## src/rtl/pipelined_normalizer.sv

```systemverilog
// pipelined_normalizer
//   Two-stage mantissa normaliser with valid/ready handshakes on both sides.
//   Stage 1 locates the leading significant bit and registers the left-shift
//   amount. Stage 2 applies the shift so the significant bit lands at the MSB.
//   MODE 0 normalises on the leading one (unsigned operand).
//   MODE 1 normalises on the leading sign change (two's-complement operand).
//
// Ports
//   clk        rising-edge clock
//   rst_n      asynchronous active-low reset
//   in_valid   operand valid
//   in_ready   block can accept an operand this cycle
//   in_data    operand (WIDTH bits)
//   in_tag     sideband carried unchanged with the operand
//   out_valid  result valid
//   out_ready  downstream accepts the result
//   out_data   normalised operand
//   out_shift  left-shift amount that was applied
//   out_zero   operand was all-zero
//   out_tag    sideband of this result
module pipelined_normalizer #(
  parameter int WIDTH     = 8,
  parameter int TAG_WIDTH = 8,
  parameter int MODE      = 0
) (
  input  logic                     clk,
  input  logic                     rst_n,
  input  logic                     in_valid,
  output logic                     in_ready,
  input  logic [WIDTH-1:0]         in_data,
  input  logic [TAG_WIDTH-1:0]     in_tag,
  output logic                     out_valid,
  input  logic                     out_ready,
  output logic [WIDTH-1:0]         out_data,
  output logic [$clog2(WIDTH)-1:0] out_shift,
  output logic                     out_zero,
  output logic [TAG_WIDTH-1:0]     out_tag
);

  localparam int SW = $clog2(WIDTH);

  // Stage 1 state
  logic                 s1_valid_q;
  logic [WIDTH-1:0]     s1_data_q;
  logic [TAG_WIDTH-1:0] s1_tag_q;
  logic [SW-1:0]        s1_shift_q;
  logic                 s1_zero_q;

  // Stage 2 state (drives the outputs directly)
  logic                 s2_valid_q;
  logic [WIDTH-1:0]     s2_data_q;
  logic [TAG_WIDTH-1:0] s2_tag_q;
  logic [SW-1:0]        s2_shift_q;
  logic                 s2_zero_q;

  // Next-state values
  logic [SW-1:0]        s1_shift_d;
  logic                 s1_zero_d;
  logic [WIDTH-1:0]     s2_data_d;

  logic                 s1_adv;
  logic                 s2_adv;

  // Stall chain: a stage may load when it is empty or its contents move on.
  assign s2_adv   = !s2_valid_q || out_ready;
  assign s1_adv   = !s1_valid_q || s2_adv;
  assign in_ready = s1_adv;

  // Significance vector: the highest set bit of sig is the position p that
  // must end up at the MSB, so shift = WIDTH-1-p in both modes.
  //   MODE 0: sig is the operand itself.
  //   MODE 1: sig[i+1] flags data[i] differing from the sign bit; sig[0] is
  //           forced high so an operand made only of sign bits (0 or -1)
  //           yields the maximum shift of WIDTH-1.
  logic [WIDTH-1:0] sig;

  generate
    for (genvar gi = 0; gi < WIDTH; gi++) begin : g_sig
      if (MODE == 0) begin : g_lone
        assign sig[gi] = in_data[gi];
      end else if (gi == 0) begin : g_floor
        assign sig[gi] = 1'b1;
      end else begin : g_lsign
        assign sig[gi] = in_data[gi-1] ^ in_data[WIDTH-1];
      end
    end
  endgenerate

  // Priority encoder on sig; ascending scan so the highest hit wins.
  always_comb begin
    s1_shift_d = '0;
    s1_zero_d  = (in_data == '0);
    for (int i = 0; i < WIDTH; i++) begin
      if (sig[i]) begin
        s1_shift_d = SW'(WIDTH - 1 - i);
      end
    end
    // A zero operand is reported with no shift, regardless of mode.
    if (s1_zero_d) begin
      s1_shift_d = '0;
    end
  end

  // Zero-filled left shift into stage 2.
  assign s2_data_d = s1_data_q << s1_shift_q;

  // Payload registers only load alongside a valid beat, so idle cycles and
  // bubbles leave the outputs untouched.
  always_ff @(posedge clk or negedge rst_n) begin
    if (!rst_n) begin
      s1_valid_q <= 1'b0;
      s1_data_q  <= '0;
      s1_tag_q   <= '0;
      s1_shift_q <= '0;
      s1_zero_q  <= 1'b0;
    end else if (s1_adv) begin
      s1_valid_q <= in_valid;
      if (in_valid) begin
        s1_data_q  <= in_data;
        s1_tag_q   <= in_tag;
        s1_shift_q <= s1_shift_d;
        s1_zero_q  <= s1_zero_d;
      end
    end
  end

  always_ff @(posedge clk or negedge rst_n) begin
    if (!rst_n) begin
      s2_valid_q <= 1'b0;
      s2_data_q  <= '0;
      s2_tag_q   <= '0;
      s2_shift_q <= '0;
      s2_zero_q  <= 1'b0;
    end else if (s2_adv) begin
      s2_valid_q <= s1_valid_q;
      if (s1_valid_q) begin
        s2_data_q  <= s2_data_d;
        s2_tag_q   <= s1_tag_q;
        s2_shift_q <= s1_shift_q;
        s2_zero_q  <= s1_zero_q;
      end
    end
  end

  assign out_valid = s2_valid_q;
  assign out_data  = s2_data_q;
  assign out_shift = s2_shift_q;
  assign out_zero  = s2_zero_q;
  assign out_tag   = s2_tag_q;

endmodule

```

## config.mk

```make
export PLATFORM = asap7
export DESIGN_NAME = pipelined_normalizer
export DESIGN_NICKNAME = d
export VERILOG_FILES = /design/src/rtl/pipelined_normalizer.sv
export SDC_FILE = /design/constraint.sdc
export NUM_CORES = 1
export LEC_CHECK = 0
export BUFFER_PORTS_ARGS = -buffer_cell BUFx2_ASAP7_75t_R
export CELL_PAD_IN_SITES_DETAIL_PLACEMENT = 0
export CELL_PAD_IN_SITES_GLOBAL_PLACEMENT = 1
export CORE_MARGIN = 1.5
export CORE_UTILIZATION = 45
export CORNER = TC
export DETAILED_ROUTE_END_ITERATION = 8
export GPL_TIMING_DRIVEN = 0
export PLACE_DENSITY = 0.83
export SLEW_MARGIN = 20
export SYNTH_ARGS = -nofsm -noshare
export SYNTH_HDL_FRONTEND = slang
export SYNTH_SLANG_ARGS = --single-unit
```

## constraint.sdc

```tcl
# times in ps, capacitances in fF
create_clock -name clk -period 273 [get_ports clk]
set_input_delay 54.6 -clock clk [delete_from_list [all_inputs] [get_ports clk]]
set_output_delay 54.6 -clock clk [all_outputs]
set_load 2 [all_outputs]
```

==> results.toml, run 1 <==
[final_layout]
fillers = 420
fin_util = 0.573
final_common_cell = "BUFx2"
drive_gt1_frac = 0.358
final_cells = 359
layout_common_cells = "BUFx2, DFFASRHQNx1, TIEHIx1"
antenna_cells = 0
area.growth.synth_to_final_pct = 24.2
nets = 318

[yosys]
yosysSeqAreaShare = 0.516
synth_compound_area_frac = 0.216
synth_cell_types = 32
synth-xor-area-share = 0
syn_inst = 208
yosys.area_share.simple = 0.174
synth_warnings = 1
synthAdderAreaFrac = 0
synth-seq-cells = 42
syn_area_sq_um = 30.9
avgSynthCellArea_sq_um = 0.148
synth_comb_area_leader = "compound AO/OA/AOI/OAI gates"

[clock_network]
root_buffer = "BUFx2"
cts-buffers-inserted = 5
cts_sinks = 42
cts_resized = 0
cts_buffer_depth = 2
clk_pin_slew_worst_paths_ps = 39
insertion_delay_ps = 56
postCtsHoldBufs = 0
cts_tree = "done"
htreeDepth = 2

[routing]
wl_m2_um = 212
post_drt_via_cell_ratio = 5.79
wire_per_inst_um = 1.54
drtAntennaViolNets = 0
drc = 0
vias = 2078
drt_wl_total_um = 552
wl_m4_um = 42
first_iter_violations = 95
routed-wl-m3_um = 269
first_pass_iters = 4

[global_routing]
grt_use_m2 = 0.126
grt_pass1_vias = 1927
overflow = 0
grt.busiest_layer = "M2"
track_usage = 0.0550
grtUsagem3 = 0.104
m4_usage = 0.0180
grt_start_max_net_pins = 43
grt_pass1_wl_um = 900

[power]
powerDensity_mw_per_mm2 = 12600
ir_drop_uv = 3050
p_total_mw = 0.483
p_leak_nw = 23.9

[timing]
rsz0062_at_grt = "false"
hold_viol_final = 0
slew_violations = 0
worst_slew_pin_slew_ps = 177
finClkSkew_ps = 7.20
max_freq_mhz = 3790
fin_crit_sh = 0.966
period_minus_slack_ps = 264
setup_viol = 0
slew_headroom = 0.448
setup_tns_ps = 0

[worst_setup_path]
cpLargestDelayFamily = "flip-flops"
crit_buf_inv = 2
worstPathMaxFanout = 10
path_cells = "OR3x1 -> BUFx6f -> BUFx2"
critPathLaunchType = "flop"
ff2ff_path_depth = 6
cp.depth = 3
startpoint = "out_valid$_DFFE_PN0P_"
reg2reg_from = "out_valid$_DFFE_PN0P_"
cp_slowest_stage_delay_ps = 69
worstSetupPathType = "reg2out"
cp.arrival_ps = 209
end_kind = "output pin"
cp.required_ps = 218
critPathSlowestCell = "DFFASRHQNx1"

[status]
status = "finished clean"

[place]
numPortBuffers = 40
place_hpwl_um = 426
globalplace.congestion = 0.508
placedCellCount = 349

[die]
die_w_um = 11.3
ios = 42
fp-row-count = 30
fp.dieH_um = 11.3
start_util = 0.461
die-area_sq_um = 127
core_area_sq_um = 66.9

[run]
drv_cap = 0

[worst_hold_path]
min_path_cells = 2
hp-class = "in2reg"
min_from = "out_ready"
## synth_stat cells, drive strengths merged
master | count | share of area
AND4 | 1 | 0.0033
AO21 | 20 | 0.060
OAI21 | 3 | 0.011
INV | 35 | 0.050
TIEHI | 1 | 0.0014
BUF | 11 | 0.043
OR3 | 10 | 0.029
AO32 | 1 | 0.0038
AND3 | 7 | 0.020
DFFASRHQN | 42 | 0.52
OR4 | 1 | 0.0033
OAI22 | 3 | 0.014
NOR2 | 12 | 0.034
NAND3 | 2 | 0.010
AOI21 | 3 | 0.011
OA21 | 16 | 0.053
AO22 | 1 | 0.0047
NAND2 | 20 | 0.060
AND5 | 1 | 0.0038
OA211 | 14 | 0.053
OA22 | 1 | 0.0047
OR2 | 2 | 0.0057
AND2 | 1 | 0.0047
## per-stage QoR
| step | hold slack, ps | instance area, sq um | setup WS [ps] |
|---|---|---|---|
| after global routing | 4.78 | 38.3 | 2.08 |
| after floorplan | 33.4 | 32.7 | 46.1 |
| final | 7.27 | 38.3 | 9.28 |
| after detailed placement | 57.7 | 37.3 | 35.1 |
| after CTS | 4.70 | 38.3 | 9.98 |
| after global placement | 57.3 | 37.3 | 34.3 |
## area by class of cell
cell class	instances	area [sq um]	area share
Clock buffer	7	0.744	0.0194
Tap cell	60	1.75	0.0456
Inverter	35	1.55	0.0403
Tie cell	42	1.84	0.0479
Multi-Input combinational cell	119	12.0	0.314
Buffer	11	1.31	0.0342
Timing Repair Buffer	42	3.09	0.0806
Sequential cell	42	15.9	0.415
Clock inverter	1	0.0875	0.00228
## kinds of logic (layout without fill, tap and decap cells)
kind of cell,after synthesis,count (layout)
AOI/OAI and AO/OA,62,62
DFF,42,42
other,1,42
buffers and inverters,46,96
and+or+nand+nor,57,57
## state kept, by name, summed over array words and instances (netlist names)
name and cells:
out_tag 8, s1_valid_q 1, s1_tag_q 8, out_zero 1, out_data 8, s1_data_q 8, out_valid 1, s1_shift_q 3
s1_zero_q 1, out_shift 3
## power breakdown
part | internal (mW) | switching (mW)
clock network | 0.0480 | 0.0593
logic | 0.0824 | 0.0853
registers | 0.192 | 0.0167
## final timing paths
check                                     endpoint  slack [ps]
min in group asynchronous   out_tag[4]$_DFFE_PN0P_          28
setup reg to reg           out_data[7]$_DFFE_PN0P_          23
setup / recovery                          in_ready           9
max in group asynchronous    out_valid$_DFFE_PN0P_         207
hold / removal               out_valid$_DFFE_PN0P_           7
hold reg to reg            out_data[3]$_DFFE_PN0P_          55
## metal layers
layer	vias to the layer above	share of wire
M4	26	0.076
M6	0	0
M7	-	0
M1	823	-
M2	1124	0.38
M5	0	0.049
M3	105	0.49
## timing repair
action / in CTS / in global routing
setup endpoints to repair: 1 / 0
setup buffers: 2 / 0
endpoints found under the hold margin: 0 / 0
(Power assumes the default switching activity.)
==> inputs of run 2 (changes only) <==
Settings changed: CORE_UTILIZATION 45 to 46, CTS_BUF_LIST set to BUFx8_ASAP7_75t_R, PLACE_DENSITY 0.83 to 0.84.
==> run 2 against run 1 <==
Net effect:
- utilization grew 3.0 points
- critical path depth is the same
- register-to-register slack gained 13 ps
- largest cell class unchanged
- sequential power is essentially flat
- first-iteration DRC count shrank 42%
- count of clock-buffer cells in the layout shrank 1
- sequential cell count is the same
- worst hold slack gained 13 ps
- clock skew shrank 5.0 ps
- routed wire length grew 1.3%
- critical endpoint unchanged
- global-route usage grew 0.37 points
- die area shrank 1.6%
==> results.toml, run 2 (same netlist as run 1, synthesis figures left out) <==
[worst_hold_path]
hp-class = "in2reg"

[timing]
hold_viol_final = 0
fin_crit_sh = 0.974
period_minus_slack_ps = 266
slew_violations = 0
finClkSkew_ps = 2.21
worst_slew_pin_slew_ps = 190
setup_tns_ps = 0
setup_viol = 0
rsz0062_at_grt = "false"
max_freq_mhz = 3760
slew_headroom = 0.406

[clock_network]
root_buffer = "BUFx8"
clk_pin_slew_worst_paths_ps = 16
cts_buffer_depth = 2
htreeDepth = 2
cts_tree = "done"
cts_setup_buffers = 1
cts-buffers-inserted = 5
cts_sinks = 42
cts_resized = 0
postCtsHoldBufs = 0
insertion_delay_ps = 48

[power]
powerDensity_mw_per_mm2 = 13300
p_leak_nw = 24.3
ir_drop_uv = 3300

[final_layout]
fillers = 384
multi_input_area_sq_um = 12.0
drive_gt1_frac = 0.354
layout_common_cells = "BUFx2, DFFASRHQNx1, TIEHIx1"
final_common_cell = "BUFx2"
seq_area_sq_um = 15.9
area.growth.synth_to_final_pct = 24.7
antenna_cells = 0
nets = 317
finalInstanceArea_sq_um = 38.5

[routing]
first_iter_violations = 55
wire_per_inst_um = 1.57
drc = 0
vias = 2105
drt_wl_total_um = 559
drtAntennaViolNets = 0
first_pass_iters = 3
post_drt_via_cell_ratio = 5.93

[global_routing]
grt_start_max_net_pins = 43
overflow = 0
grt_pass1_wl_um = 935
track_usage = 0.0587
grt_pass1_vias = 1927

[worst_setup_path]
end_kind = "output pin"
worstPathMaxFanout = 10
path_cells = "OR3x1 -> BUFx6f -> BUFx2"
cp.arrival_ps = 211
critPathSlowestCell = "DFFASRHQNx1"
cp_slowest_stage_delay_ps = 74
cpLargestDelayFamily = "flip-flops"
cp.required_ps = 218
critPathLaunchType = "flop"
worstSetupPathType = "reg2out"
crit_buf_inv = 2

[die]
fp-row-count = 29
core_area_sq_um = 63.8
ios = 42
die-area_sq_um = 125
fp.dieH_um = 11.2
start_util = 0.483
die_w_um = 11.2

[place]
place_hpwl_um = 418
dpl-instance-area_sq_um = 37.3
globalplace.congestion = 0.527
numPortBuffers = 40

[run]
drv_cap = 0

[status]
status = "finished clean"
==> run 2: cell types whose count changed in the layout (fill, tap and decap cells not counted), sizes merged <==
cell / change
BUF: -2
==> run 2: worst paths after layout <==
path / endpoint / from / slack [ps] / cells after the start
worst max-delay path: in_ready / out_valid$_DFFE_PN0P_ / 7 / 3
worst min-delay path: out_valid$_DFFE_PN0P_ / out_ready / 20 / 2
worst max register to register: out_data[6]$_DFFE_PN0P_ / out_valid$_DFFE_PN0P_ / 36 / 5
worst min register to register: out_data[2]$_DFFE_PN0P_ / out_data[2]$_DFFE_PN0P_ / 56 / 1
max in group asynchronous: out_data[5]$_DFFE_PN0P_ / rst_n / 192 / 1
min in group asynchronous: out_valid$_DFFE_PN0P_ / rst_n / 33 / 1
==> run 2: per-stage QoR <==
step	worst slack (ps)	power [mW]	util	instances	hold slack (ps)
floorplan	46.1	0.337	-	249	33.4
global placement	34.3	0.381	0.584	347	57.1
detailed placement	35.4	0.383	0.584	347	57.7
CTS	6.86	0.516	0.603	355	18.8
global route	0.644	0.533	0.603	355	19.7
finish	6.97	0.513	0.603	355	19.8
==> run 2: metal layers <==
metal / track usage / wire length [um] / vias to the layer above
M2: 0.132 / 232 / 1175
M4: 0.0200 / 37 / 26
M5: 0.0283 / 31 / 0
M3: 0.109 / 257 / 84
M6: 0 / 0 / 0
M7: 0 / 0 / -
M1: - / - / 820
==> run 2: final cells by class <==
type                            instances  share of cell area
Sequential cell                        42               0.414
Buffer                                 11              0.0341
Multi-Input combinational cell        119               0.313
Tie cell                               42              0.0477
Clock inverter                          1             0.00189
Clock buffer                            6              0.0273
Inverter                               35              0.0402
Tap cell                               58              0.0440
Timing Repair Buffer                   41              0.0781
==> run 2: worst register-to-register path: stages (launching register included) <==
cell         delay [ps]
DFFASRHQNx1          74
NOR2x1               30
NOR2x1               26
BUFx3                39
NAND3x1              23
OA211x2              28
==> run 2: report_power, final <==
part	internal, mW	switching [mW]
logic	0.0819	0.0854
registers	0.194	0.0169
clock network	0.0761	0.0588
total	0.352	0.161
==> inputs of run 3 (changes only) <==
Settings changed: SETUP_SLACK_MARGIN set to 40.0.
==> run 3 against run 2 <==
Net effect:
- sequential cell count unchanged
- count of clock-buffer cells in the layout unchanged
- clock skew up 0.13 ps
- combinational power up 7%
- non-clock buffer count up 11
- total power up 1.9%
- critical path type unchanged
- largest cell class unchanged
==> results.toml, run 3 (same netlist as run 1, synthesis figures left out) <==
[run]
drv_cap = 0

[clock_network]
clk_pin_slew_worst_paths_ps = 16
cts-buffers-inserted = 5
postCtsHoldBufs = 0
htreeDepth = 2
cts_sinks = 42
insertion_delay_ps = 48
root_buffer = "BUFx8"
cts_tree = "done"
cts_buffer_depth = 2

[worst_setup_path]
critPathLaunchType = "flop"
cp.arrival_ps = 181
cp_slowest_stage_delay_ps = 61
worstSetupPathType = "reg2out"
cpLargestDelayFamily = "flip-flops"
reg2reg_from = "out_valid$_DFFE_PN0P_"
critPathSlowestCell = "DFFASRHQNx1"
r2r_setup_slack_ps = 41
end_kind = "output pin"
cp_common_cell = "BUFx6f"
startpoint = "out_valid$_DFFE_PN0P_"
crit_buf_inv = 2
worstPathMaxFanout = 2
path_cells = "OR3x1 -> BUFx6f -> BUFx6f"
cp.required_ps = 218

[final_layout]
final_cells = 366
nets = 328
layout_common_cells = "DFFASRHQNx1, TIEHIx1, BUFx2"
drive_gt1_frac = 0.383
antenna_cells = 0
fillers = 385
area.growth.synth_to_final_pct = 28.9

[status]
status = "finished clean"

[place]
place_hpwl_um = 418
numPortBuffers = 40
globalplace.congestion = 0.527
placedCellCount = 347

[routing]
wl_m4_um = 39
routed-wl-m3_um = 275
wl_m2_um = 242
post_drt_via_cell_ratio = 5.86
drtAntennaViolNets = 0
first_pass_iters = 3
vias = 2145
wire_per_inst_um = 1.61
drt_wl_total_um = 588
first_iter_violations = 41
drc = 0

[timing]
hold_viol_final = 0
period_minus_slack_ps = 236
max_freq_mhz = 4240
slew_violations = 0
finClkSkew_ps = 2.34
setup_viol = 0
rsz0062_at_grt = "true"
slew_headroom = 0.394
setup_tns_ps = 0
worst_slew_pin_slew_ps = 194
fin_crit_sh = 0.863

[power]
powerDensity_mw_per_mm2 = 13100
p_leak_nw = 26.4
ir_drop_uv = 3330

[global_routing]
track_usage = 0.0597
overflow = 0
grt_pass1_wl_um = 950
grt_pass1_vias = 1964
grt_start_max_net_pins = 43

[die]
core_area_sq_um = 63.8
die-area_sq_um = 125
fp.dieH_um = 11.2
fp-row-count = 29
ios = 42
start_util = 0.483
die_w_um = 11.2

[worst_hold_path]
min_from = "out_ready"
hp-class = "in2reg"
-- run 3: changes by cell type in the layout (fill, tap and decap cells not counted), sizes merged --
| cell | delta |
|---|---|
| BUF | +11 |
-- run 3: worst paths after layout --
path	cells past startpoint	to
min in group asynchronous	1	out_valid$_DFFE_PN0P_
hold reg to reg	1	out_data[2]$_DFFE_PN0P_
hold / removal	2	out_valid$_DFFE_PN0P_
setup reg to reg	7	s1_tag_q[4]$_DFFE_PN0P_
max in group asynchronous	1	out_data[0]$_DFFE_PN0P_
setup / recovery	3	in_ready
-- run 3: what timing repair did --
action,4_1_cts,5_1_grt
pin swaps,1,2
setup buffers,4,6
endpoints found under the hold margin,0,0
resized for setup,6,7
cloned,0,2
endpoints found under the setup margin,10,14
-- run 3: report_power, final --
group / total (mW) / switching [mW] / internal [mW]
Combinational: 0.178 / 0.0892 / 0.0884
Clock: 0.135 / 0.0593 / 0.0761
Sequential: 0.209 / 0.0158 / 0.194
Total: 0.522 / 0.164 / 0.358
-- run 3: per-stage QoR --
step	hold slack (ps)	total power [mW]	utilization	instance area [sq um]	setup WS [ps]
finish	21.9	0.522	0.623	39.8	37.4
CTS	18.6	0.519	0.609	38.9	36.7
detailed placement	57.7	0.383	0.584	37.3	35.4
floorplan	33.4	0.337	-	32.7	46.1
global placement	57.1	0.381	0.584	37.3	34.3
global route	21.6	0.543	0.623	39.8	32.1
-- run 3: metal layers --
layer,share of wire,up-vias,track usage
M5,0.051,0,0.0283
M2,0.41,1191,0.133
M4,0.066,28,0.0200
M7,0,-,0
M6,0,0,0
M1,-,842,-
M3,0.47,84,0.112
-- run 3: area by class of cell --
type	instances	area [sq um]	area share
flip-flops and latches	42	15.9	0.400
multi-input cells	119	12.2	0.306
repair buffers	52	4.08	0.103
tie cells	42	1.84	0.0462
well taps	58	1.69	0.0425
inverters	35	1.55	0.0388
plain buffers	11	1.43	0.0359
clock buffers	6	1.05	0.0264
clock inverters	1	0.0729	0.00183
-- run 3: worst reg2reg max path, stage delays in order (launching register included) --
cell	delay (ps)
DFFASRHQNx1	61
OR3x1	36
BUFx6f	20
BUFx3	21
AND2x4	26
BUFx6f	24
NOR2x1	10
AO21x2	17
